### config.mk
export PLATFORM = ihp-sg13g2
export DESIGN_NAME = ai_coproc_responder
export DESIGN_NICKNAME = d
export VERILOG_FILES = /design/src/rtl/ai_coproc_responder.sv
export SDC_FILE = /design/constraint.sdc
export NUM_CORES = 1
export LEC_CHECK = 0
export BUFFER_PORTS_ARGS = -buffer_cell sg13g2_buf_2
export CORE_MARGIN = 20
export CORE_UTILIZATION = 35
export CTS_CLUSTER_DIAMETER = 120
export DETAILED_ROUTE_END_ITERATION = 12
export PLACE_DENSITY = 0.5
export SKIP_CTS_REPAIR_TIMING = 1
export SLEW_MARGIN = 40
export SYNTH_ARGS = -nofsm -noshare
export SYNTH_HDL_FRONTEND = slang
export SYNTH_SLANG_ARGS = --single-unit
### constraint.sdc
create_clock -name clk -period 5.4 [get_ports clk]
set_clock_uncertainty 0.05 [all_clocks]
set_input_delay 0.81 -clock clk [delete_from_list [all_inputs] [get_ports clk]]
set_output_delay 0.81 -clock clk [all_outputs]
set_load 0.01 [all_outputs]
### src/rtl/ai_coproc_responder.sv
// Sequential AI coprocessor responder: one shared signed 8x8 MAC behind a start/busy/done handshake.
// Define AI_COPROC_SAT_EN to saturate matmul elements to int8; otherwise they wrap.
module ai_coproc_responder #(
    parameter int                 ACC_W       = 32,
    parameter logic signed [31:0] STEP_THRESH = 32'sd0
) (
    input  logic        clk,
    input  logic        reset,
    input  logic        start,
    input  logic [2:0]  opcode,
    input  logic [31:0] a,
    input  logic [31:0] b,
    input  logic [4:0]  rd_in,
    output logic        busy,
    output logic        done,
    output logic [31:0] result,
    output logic [4:0]  rd_out,
    output logic        err
);

    localparam logic [2:0] OP_DOT    = 3'b000;
    localparam logic [2:0] OP_MATMUL = 3'b001;
    localparam logic [2:0] OP_RELU   = 3'b010;
    localparam logic [2:0] OP_STEP   = 3'b011;
    localparam int         WIDE_W    = (ACC_W > 32) ? ACC_W : 32;

    typedef enum logic [1:0] {IDLE, COMPUTE, DONE} state_t;

    state_t                   state_q, state_d;
    logic [2:0]               op_q, op_d;
    logic [31:0]              a_q, a_d, b_q, b_d;
    logic [4:0]               rd_q, rd_d;
    logic signed [ACC_W-1:0]  acc_q, acc_d;
    logic [2:0]               cnt_q, cnt_d;
    logic [23:0]              pack_q, pack_d;
    logic [31:0]              result_q, result_d;
    logic                     err_q, err_d;

    logic [1:0]               lane_a, lane_b;
    logic signed [7:0]        mac_a, mac_b;
    logic signed [15:0]       product;
    logic signed [ACC_W-1:0]  acc_sum;
    logic signed [WIDE_W-1:0] acc_wide;
    logic [7:0]               elem;
    logic [2:0]               last_cnt;

    // Matmul walks C00,C01,C10,C11 with two MACs each: cnt = {i, j, k}.
    always_comb begin
        if (op_q == OP_MATMUL) begin
            lane_a = {cnt_q[2], cnt_q[0]};
            lane_b = {cnt_q[0], cnt_q[1]};
        end else begin
            lane_a = cnt_q[1:0];
            lane_b = cnt_q[1:0];
        end
        mac_a    = a_q[8*lane_a +: 8];
        mac_b    = b_q[8*lane_b +: 8];
        product  = mac_a * mac_b;
        acc_sum  = acc_q + ACC_W'(product);
        acc_wide = WIDE_W'(acc_sum);
`ifdef AI_COPROC_SAT_EN
        if (acc_wide > WIDE_W'(127))
            elem = 8'h7F;
        else if (acc_wide < -WIDE_W'(128))
            elem = 8'h80;
        else
            elem = acc_wide[7:0];
`else
        elem = acc_wide[7:0];
`endif
        case (op_q)
            OP_DOT:    last_cnt = 3'd3;
            OP_MATMUL: last_cnt = 3'd7;
            default:   last_cnt = 3'd0;
        endcase
    end

    always_comb begin
        state_d  = state_q;
        op_d     = op_q;
        a_d      = a_q;
        b_d      = b_q;
        rd_d     = rd_q;
        acc_d    = acc_q;
        cnt_d    = cnt_q;
        pack_d   = pack_q;
        result_d = result_q;
        err_d    = err_q;
        case (state_q)
            IDLE: begin
                if (start) begin
                    state_d = COMPUTE;
                    op_d    = opcode;
                    a_d     = a;
                    b_d     = b;
                    rd_d    = rd_in;
                    acc_d   = '0;
                    cnt_d   = 3'd0;
                    pack_d  = '0;
                    err_d   = 1'b0;
                end
            end
            COMPUTE: begin
                cnt_d = cnt_q + 3'd1;
                case (op_q)
                    OP_DOT: begin
                        acc_d = acc_sum;
                        if (cnt_q == last_cnt)
                            result_d = acc_wide[31:0];
                    end
                    OP_MATMUL: begin
                        if (cnt_q[0]) begin
                            acc_d  = '0;
                            pack_d = {elem, pack_q[23:8]};
                            if (cnt_q == last_cnt)
                                result_d = {elem, pack_q};
                        end else begin
                            acc_d = acc_sum;
                        end
                    end
                    OP_RELU:  result_d = a_q[31] ? 32'd0 : a_q;
                    OP_STEP:  result_d = ($signed(a_q) >= STEP_THRESH) ? 32'd1 : 32'd0;
                    default: begin
                        result_d = 32'd0;
                        err_d    = 1'b1;
                    end
                endcase
                if (cnt_q == last_cnt)
                    state_d = DONE;
            end
            DONE:    state_d = IDLE;
            default: state_d = IDLE;
        endcase
    end

    always_ff @(posedge clk) begin
        if (reset) begin
            state_q  <= IDLE;
            op_q     <= '0;
            a_q      <= '0;
            b_q      <= '0;
            rd_q     <= '0;
            acc_q    <= '0;
            cnt_q    <= '0;
            pack_q   <= '0;
            result_q <= '0;
            err_q    <= 1'b0;
        end else begin
            state_q  <= state_d;
            op_q     <= op_d;
            a_q      <= a_d;
            b_q      <= b_d;
            rd_q     <= rd_d;
            acc_q    <= acc_d;
            cnt_q    <= cnt_d;
            pack_q   <= pack_d;
            result_q <= result_d;
            err_q    <= err_d;
        end
    end

    assign busy   = (state_q != IDLE);
    assign done   = (state_q == DONE);
    assign result = result_q;
    assign rd_out = rd_q;
    assign err    = err_q;

endmodule

## After elaboration in Yosys (flattened, before gate mapping)

Index checks and enable logic that the tools add are counted.
W data, S select, Z words.

| storage, ports and cells | value |
|---|---|
| input port bits | 75 |
| bits in registers | 166 |
| logic and storage cells | 68 |
| output and inout bits | 40 |

| operators by class | value |
|---|---|
| equality and inequality tests | 15 |
| $lt $le $gt $ge | 1 |
| mux-type cells | 25 |
| multipliers | 1 |
| reductions and logical operators | 12 |
| add/subtract/negate cells | 2 |
| shift operators | 2 |

Operators by type and width:

| operator | count |
|---|---|
| $mux W32 | 5 |
| $pmux W32 S2 | 2 |
| $pmux W32 S4 | 1 |
| $mux W24 | 3 |
| $shiftx A32 B6 Y8 | 2 |
| $pmux W24 S2 | 1 |
| $add A32 B16 Y32 | 1 |
| $ge A32 B1 Y1 const B | 1 |
| $mux W31 | 1 |
| $mul A8 B8 Y16 | 1 |
| $ne A2 B2 Y1 const B | 7 |
| $pmux W3 S2 | 2 |
| $mux W2 | 4 |
| $reduce_and A4 Y1 | 2 |
| $eq A3 B2 Y1 const B | 2 |
| $reduce_and A2 Y1 | 3 |
| $reduce_and A3 Y1 | 2 |
| $pmux W2 S2 | 1 |
| $reduce_bool A2 Y1 | 2 |
| $reduce_or A4 Y1 | 1 |
| $add A3 B1 Y3 const B | 1 |
| $eq A3 B1 Y1 const B | 1 |
| $eq A3 B3 Y1 | 1 |
| $logic_not A3 Y1 | 1 |
| 8 further kinds | 10 |

## Depth between registers and ports, before layout

Gate-level depths: netlist of run 1.

| logic depth | value |
|---|---|
| word-level depth | 8 |
| gate-level depth with buffers | 39 |
| mapped depth without buffers | 27 |

## Worst setup path after synthesis of run 1

No wires, ideal clock.

| path | value |
|---|---|
| path type | flip-flop to flip-flop |
| from | register op_q[2] |
| to | register result_q[30] (netlist: result[30]) |
| path buffers | 8 |
| arrival time | 4.043 ns |
| stages on the path, launching flop included | 36 |
| setup time | 0.138 ns |
| slack | 1.168 ns |
| data required time | 5.212 ns |
| period minus slack after synthesis | 4.232 ns |
| cell sequence | dfrbpq_1 buf_16 or2_1 buf_8 o21ai_1 a21o_1 and4_1 buf_2 buf_4 and2_1 xor2_1 mux2_1 buf_2 and2_1 a221oi_1 nand4_1 xnor2_1 o21ai_1 nand2_2 buf_8 a221oi_1 a221oi_1 and2_1 o21ai_1 buf_4 a221oi_1 buf_2 o21ai_1 a221oi_1 o21ai_1 a21o_1 a21oi_1 o21ai_1 and3_1 o21ai_1 a221oi_1 |

| between the ends | value |
|---|---|
| cells in the longest elaborated chain, start to end | 8 |

RTL lines:

| element | RTL line | text |
|---|---|---|
| from (decl) | 30 | `logic [2:0] op_q, op_d;` |
| from (signal assigned) | 150 | `op_q <= op_d;` |
| $eq A3 B1 Y1 | 49, 71, 105 |  |
| $mux W2 | 49 | `if (op_q == OP_MATMUL) begin` |
| $shiftx A32 B6 Y8, on equally long branches | 56, 57 |  |
| $mul A8 B8 Y16 | 58 | `product = mac_a * mac_b;` |
| $add A32 B16 Y32 | 59 | `acc_sum = acc_q + ACC_W'(product);` |
| $mux W32 | 115 | `if (cnt_q == last_cnt)` |
| $mux W32 | 112 | `if (cnt_q[0]) begin` |
| $pmux W32 S4 | 105 | `case (op_q)` |
| to (signal assigned) | 157 | `result_q <= result_d;` |
| to (decl) | 36 | `logic [31:0] result_q, result_d;` |

Several ways; a longest one is shown, not always the timed one. The select of a mux whose other input is x is not followed.
A chain may end at the register's enable or synchronous reset.

## Worst setup path in the final report of run 1

Same ends and word-level chain as after synthesis.

==> results of run 1 <==
-- power by group through the flow --
stage | clock (uW) | sequential, uW | combinational, uW
3_3_place_gp | 0 | 1820 | 1160
2_1_floorplan | 0 | 1780 | 915
5_1_grt | 1890 | 1810 | 1330
4_1_cts | 1830 | 1810 | 1170
6_report | 1820 | 1800 | 1200
3_5_place_dp | 0 | 1820 | 1170
-- worst max-delay path by stage --
stage | startpoint | end | slack, ps | cells past startpoint
2_1_floorplan | op_q[2] | result[30] | 1170 | 35
3_3_place_gp | op_q[1] | result[24] | 100 | 29
3_5_place_dp | op_q[1] | result[24] | -70 | 29
4_1_cts | cnt_q[1] | result[24] | -80 | 31
5_1_grt | op_q[2] | result[24] | -110 | 38
6_report | op_q[2] | result[30] | 310 | 38
-- metal layers --
metal	part of all wire, %	wire, um
Metal2	50	40600
Metal3	45	36500
Metal4	4.6	3750
Metal5	0.043	35
-- cells by family after synthesis --
kind of cell | Yosys count | synth area share [%]
multiplexers | 45 | 3.24
XOR/XNOR | 259 | 12.0
other | 1 | 0.0231
AO/OA/AOI/OAI | 688 | 22.3
buffers and inverters | 371 | 10.6
flip-flops | 166 | 25.9
AND/OR/NAND/NOR | 967 | 26.0
-- layout make-up --
type | count | area share (%)
Tie cell | 166 | 3.41
Clock inverter | 6 | 0.0924
Multi-Input combinational cell | 1959 | 56.6
Sequential cell | 166 | 23.0
Inverter | 86 | 1.35
Clock buffer | 49 | 6.29
Timing Repair Buffer | 411 | 9.28
-- worst min-delay path: stages (launching register included) --
cell and delay (ps):
dfrbpq_1 170, nand2_1 40, a21oi_1 50
-- sequential cells by signal, indices dropped and copies added (netlist names) --
register,flops
a_q,32
acc_q,32
b_q,32
result,32
pack_q,24
rd_out,5
cnt_q,3
op_q,3
state_q,2
err,1
-- synth_stat cells (16+ instances only) --
cell,count,share of area [%]
nor2_1,192,4.4
xnor2_1,184,8.5
or2_1,32,0.92
buf_2,61,1.8
and2_1,43,1.2
nor2b_1,33,0.95
a21oi_1,289,8.3
o21ai_1,186,5.4
dfrbpq_1,166,26
buf_8,21,1.6
nand3_1,82,2.4
inv_1,83,1.4
buf_4,32,1.5
nand2_1,365,8.4
nand2b_1,49,1.4
a22oi_1,84,2.9
a21o_1,54,2.2
nor4_1,16,0.55
buf_1,168,3.9
a221oi_1,65,3.0
mux2_1,34,2.0
xor2_1,75,3.5
nand4_1,22,0.76
nor3_1,59,1.7
-- metrics by stage --
stage | worst slack (ps) | hold WS, ps | TNS [ps] | cells | util, %
floorplan | 1170 | 223 | 0 | 2662 | -
detailed placement | -65.7 | 244 | -65.7 | 2734 | 36.9
global route | -106 | 266 | -434 | 2843 | 40.1
finish | 315 | 248 | 0 | 2843 | 40.1
global placement | 95.3 | 237 | 0 | 2734 | 36.9
CTS | -77.1 | 250 | -77.1 | 2789 | 39.5
-- layout by cell type, fill, tap and decap left out, types with 82 or more instances in the layout --
master	instances
a21oi_1	286
a22oi_1	84
buf_1	264
buf_2	143
dfrbpq_1	166
inv_1	88
nand2_1	364
nand3_1	82
nor2_1	189
o21ai_1	186
tiehi	166
xnor2_1	184
==> results.ini, run 1 <==
[clocking]
htree_levels = 5
cts_buffer_depth = 3
clk_pin_slew_ps = 20
numCtsBuffers = 49
cts_tree = built
clock_sinks = 166
clock_latency_ps = 300
root_buffer = buf_16

[critical_path]
crit_buf_inv = 13
critPathMaxFanout = 7
ff2ff_setup_slack_ps = 310
r2r-end = result[30]
cp_slowest_stage_delay_ps = 280
critPathTopFamily = compound AO/OA/AOI/OAI gates
arrival_ps = 5190
required_ps = 5510
reg2reg_depth = 38
start_kind = flop
path_common_cell = buf_1
crit_type = reg -> reg
slowest_stage = mux4_1
reg2reg_from = op_q[2]
endpoint_kind = flop

[timing]
maxSlewViolCount = 0
fin_crit_sh_pct = 94.2
hold_viol = 0
max_freq_mhz = 197
tightest_slew_ps = 500
slew_headroom_pct = 80.1
finalCriticalPeriod_ps = 5090
setup_viol = 0
drv_fanout = 1

[power]
p_total_uw = 4820
cellInternalPower_uw = 3510
switching_share_pct = 27.1
p_leak_uw = 3.42
p_comb_share_pct = 24.9
p_seq_share_pct = 37.4
power.ir.vdd_worst_mv = 6.19
p_switching_uw = 1310
p_per_area_nw_per_um2 = 136
p_clk_share_pct = 37.7

[drt]
vias = 17902
avgViaCountPerCell = 6.30
ant_nets = 0
wl_per_cell_um = 28.5
drt_iter0_drc = 1224
first_pass_iters = 4
drc = 0
wl_um = 80900

[floorplanning]
initial_utilization_pct = 35.6
coreArea_um2 = 88200
ios = 115
die_area_um2 = 115000
die-height_um = 340
fp.dieW_um = 340
well_tap_count = 0
rows = 78

[layout]
multi_input_area_um2 = 20000
fin_nets = 2914
final-seq-area_um2 = 8130
nFillCells = 5821
diodes = 0
drive_gt1_share_pct = 8.83
fin_area_um2 = 35300
areaGrowthSynthToFinish_pct = 12.5

[yosys]
dominantRegCellSynth = dfrbpq_1
yosysWarnings = 1
seq_area_frac_synth_pct = 25.9
synth_cells = 2497
syn_area_per_cell_um2 = 12.6
yosys.cell_types.count = 41
synth_area_um2 = 31400
ys_ff_latch = 166

[grt]
overflow = 0
grt_start_max_net_pins = 17
metal2_usage_pct = 21.8
grt_use_metal3_pct = 14.6
first_global_vias = 17751
grtUsageTotal_pct = 8.99
grt_use_metal4_pct = 0.329
grt_pass1_wl_um = 123000
antenna_found_initial = 0
top_usage_layer = Metal2

[placement]
dp_hpwl_um = 67700
place_congestion = 0.543
portBuffers = 114
placed_cell_area_um2 = 32600

[status]
failed_checks = max-fanout violations
outcome = finished with violations

[worst_hold_path]
hold_path_depth = 2
holdPathEnd = rd_out[1]
min_from = rd_out[1]
min_path_type = reg -> reg

[job]
maxCapViolCount = 0

No activity file was read; power rests on OpenSTA's default activity.
==> run 2: changes to the inputs <==
==> constraint.sdc (replaced) <==
create_clock -name clk -period 5.62 [get_ports clk]
set_clock_uncertainty 0.05 [all_clocks]
set_input_delay 0.562 -clock clk [delete_from_list [all_inputs] [get_ports clk]]
set_output_delay 0.562 -clock clk [all_outputs]
set_load 0.01 [all_outputs]
==> results.ini, run 2 (synthesis gave the netlist of run 1 again) <==
[status]
outcome = finished with violations
failed_checks = max-fanout violations

[placement]
dp_hpwl_um = 67700
place_ws_ps = 86.0
portBuffers = 114
place_congestion = 0.533
placed_cell_area_um2 = 32300
dp_cells = 2702

[timing]
hold_viol = 0
hold_slack_ps = 248
tightest_slew_ps = 620
setup_viol = 0
fin_crit_sh_pct = 93.6
rsz0062_at_grt = no
maxSlewViolCount = 0
max_freq_mhz = 190
finalCriticalPeriod_ps = 5260
slew_headroom_pct = 75.3
fin_setup_tns_ps = 0
worst_slack_ps = 360
drv_fanout = 1

[layout]
nFillCells = 5774
finalNonFillerCells = 2765
final-seq-area_um2 = 8130
drive_gt1_share_pct = 7.92
final_cell_mix = 365 x nand2_1, 289 x a21oi_1, 205 x buf_1
fin_nets = 2836
diodes = 0
areaGrowthSynthToFinish_pct = 10.4
multi_input_area_um2 = 19900
mostFrequentLayoutCell = nand2_1
fin_area_um2 = 34700

[critical_path]
critPathTopFamily = compound AO/OA/AOI/OAI gates
critPathMaxFanout = 8
crit_type = reg -> reg
crit_buf_inv = 3
cp_slowest_stage_delay_ps = 400
endpoint_kind = flop
path_common_cell = a221oi_1
arrival_ps = 5400
required_ps = 5760
start_kind = flop
slowest_stage = nor2_1

[drt]
avgViaCountPerCell = 6.46
wl_per_cell_um = 29.2
drt_iter0_drc = 1133
drc = 0
wl_metal4_um = 4580
ant_nets = 0
first_pass_iters = 5
wl_metal3_um = 36800
wl_um = 80800
wirelength_metal2_um = 39300
vias = 17851

[floorplanning]
die-height_um = 340
coreArea_um2 = 88200
well_tap_count = 0
fp.dieW_um = 340
rows = 78
initial_utilization_pct = 35.6
die_area_um2 = 115000
ios = 115

[grt]
grt_start_max_net_pins = 17
overflow = 0
antenna_found_initial = 0
grt_pass1_wl_um = 123000
first_global_vias = 17726
grtUsageTotal_pct = 8.99

[clocking]
cts_tree = built
root_buffer = buf_16
numCtsBuffers = 49
clock_latency_ps = 320
clock_sinks = 166
clk_pin_slew_ps = 20
cts_buffer_depth = 3
htree_levels = 5

[worst_hold_path]
min_path_type = reg -> reg

[power]
p_per_area_nw_per_um2 = 133
power.ir.vdd_worst_mv = 3.82
p_leak_uw = 3.47

[job]
maxCapViolCount = 0

[run 2: cell count changes in the layout (fill, tap and decap cells not counted), moves of 3 or more]
cell	previous run	this run
a21oi_1	286	289
buf_1	264	205
nor2_1	189	192
a21oi_2	12	9
nor2_2	14	11
buf_2	143	125
[run 2: per-layer routing]
layer	track usage (%)	part of all wire, %
Metal5	0	0.10
Metal4	0.614	5.7
Metal3	14.6	46
Metal2	21.5	49
[run 2: worst min-delay path: cells and delay by family (launching register included)]
kind,cells,cell delay [ps]
compound gates,1,50
simple gates,1,30
flops,1,170
[run 2: per-stage QoR]
step | total power (uW) | util (%)
floorplan | 2590 | -
global placement | 2840 | 36.7
detailed placement | 2850 | 36.7
CTS | 4620 | 39.2
global route | 4820 | 39.3
finish | 4610 | 39.3
[run 2: power by group]
| part | total, uW | internal (uW) | switching [uW] |
|---|---|---|---|
| clock network | 1750 | 1270 | 481 |
| logic | 1120 | 402 | 721 |
| registers | 1730 | 1680 | 52.0 |
| total | 4610 | 3350 | 1250 |
[run 2: worst paths after layout]
kind	from	to	slack [ps]	cells past startpoint
worst min register to register	rd_out[2]	rd_out[2]	250	2
worst max register to register	op_q[0]	result[17]	360	28
worst min-delay path	rd_out[2]	rd_out[2]	250	2
worst max-delay path	op_q[0]	result[17]	360	28
[run 2: layout make-up]
class                      count  share of cell area (%)
multi-input combinational   1959                    57.5
timing repair buffer         333                    7.71
inverter                      86                    1.37
clock buffer                  49                    6.41
tie                          166                    3.47
clock inverter                 6                  0.0942
sequential                   166                    23.5
==> run 3: changes to the inputs <==
--- a/config.mk
+++ b/config.mk
@@ -10,7 +10,7 @@
 export CORE_UTILIZATION = 35
 export CTS_CLUSTER_DIAMETER = 120
 export DETAILED_ROUTE_END_ITERATION = 12
-export PLACE_DENSITY = 0.5
+export PLACE_DENSITY = 0.48
 export SKIP_CTS_REPAIR_TIMING = 1
 export SLEW_MARGIN = 40
 export SYNTH_ARGS = -nofsm -noshare
==> results.ini, run 3 (synthesis gave the netlist of run 1 again) <==
[status]
outcome = finished with violations
failed_checks = max-fanout violations

[drt]
drc = 0
avgViaCountPerCell = 6.37
drt_iter0_drc = 1051
ant_nets = 0
vias = 17825
wl_um = 81000
first_pass_iters = 5
wl_per_cell_um = 29.0

[placement]
place_congestion = 0.526
dp_hpwl_um = 67900
portBuffers = 114

[power]
cellInternalPower_uw = 3360
p_total_uw = 4620
p_seq_share_pct = 37.5
p_clk_share_pct = 37.8
p_leak_uw = 3.45
p_switching_uw = 1250
p_per_area_nw_per_um2 = 132
power.ir.vdd_worst_mv = 2.64
switching_share_pct = 27.1
p_comb_share_pct = 24.7

[clocking]
numCtsBuffers = 49
clock_latency_ps = 300
root_buffer = buf_16
htree_levels = 5
cts_tree = built
clock_sinks = 166
cts_buffer_depth = 3
clk_pin_slew_ps = 20

[critical_path]
arrival_ps = 5300
crit_type = reg -> reg
critPathMaxFanout = 7
slowest_stage = and4_2
path_common_cell = o21ai_1
endpoint_kind = flop
cp_slowest_stage_delay_ps = 290
start_kind = flop
required_ps = 5730

[layout]
mostFrequentLayoutCell = nand2_1
areaGrowthSynthToFinish_pct = 11.3
final_core_util_pct = 39.6
final_cell_mix = 364 x nand2_1, 288 x a21oi_1, 230 x buf_1
fin_nets = 2869
drive_gt1_share_pct = 8.26
diodes = 0

[floorplanning]
coreArea_um2 = 88200
rows = 78
fp.dieW_um = 340
die_area_um2 = 115000
die-height_um = 340
initial_utilization_pct = 35.6
well_tap_count = 0
ios = 115

[grt]
grtUsageTotal_pct = 8.96
first_global_vias = 17566
overflow = 0
grt_pass1_wl_um = 122000
antenna_found_initial = 0
grt_start_max_net_pins = 17

[timing]
hold_viol = 0
max_freq_mhz = 193
fin_crit_sh_pct = 92.3
setup_viol = 0
hold_slack_ps = 244
slew_headroom_pct = 76.2
maxSlewViolCount = 0
fin_setup_tns_ps = 0
tightest_slew_ps = 596
finalCriticalPeriod_ps = 5190
drv_fanout = 1

[worst_hold_path]
min_path_type = reg -> reg

[job]
maxCapViolCount = 0

-- run 3: cell count changes in the layout (fill, tap and decap cells not counted), sizes merged --
cell  change
buf      +33
-- run 3: final timing paths --
path | to | start | slack [ps] | depth (start not counted)
setup / recovery | result[30] | op_q[2] | 430 | 33
hold / removal | acc_q[31] | acc_q[31] | 240 | 2
setup reg to reg | result[30] | op_q[2] | 430 | 33
hold reg to reg | acc_q[31] | acc_q[31] | 240 | 2
-- run 3: final cells by class --
class / count / area [um^2]
inverter: 86 / 474
tie: 166 / 1200
fill: 5803 / 53200
clock inverter: 6 / 32.7
timing repair buffer: 366 / 2930
multi-input combinational: 1959 / 19900
clock buffer: 49 / 2220
sequential: 166 / 8130
-- run 3: stage by stage --
step                area (um^2)  instances  setup slack, ps
floorplan                 32600       2662             1390
global placement          32400       2715              256
detailed placement        32400       2715              127
CTS                       34700       2770             87.8
global route              34900       2798            -10.2
finish                    34900       2798              434
-- run 3: critical path: cells and delay by family, from the launching register on --
kind | cells | cell delay, ps
xor gates and xnor gates | 4 | 580
DFF | 1 | 210
muxes | 1 | 110
buffers and inverters | 7 | 1010
AOI/OAI and AO/OA | 16 | 2200
and+or+nand+nor | 5 | 880
-- run 3: power groups by stage --
stage	logic (uW)	clock network, uW	registers [uW]
finish	1140	1740	1730
CTS	1120	1760	1730
detailed placement	1110	0	1750
global placement	1100	0	1740
global route	1260	1820	1740
floorplan	879	0	1710
-- run 3: routing by layer --
| metal | routed length [um] | vias up | track usage (%) | share of wire [%] |
|---|---|---|---|---|
| Metal1 | - | 9050 | - | - |
| Metal2 | 40500 | 8228 | 21.4 | 50 |
| Metal3 | 37000 | 545 | 14.8 | 46 |
| Metal4 | 3510 | 2 | 0.362 | 4.3 |
| Metal5 | 9 | - | 0 | 0.011 |
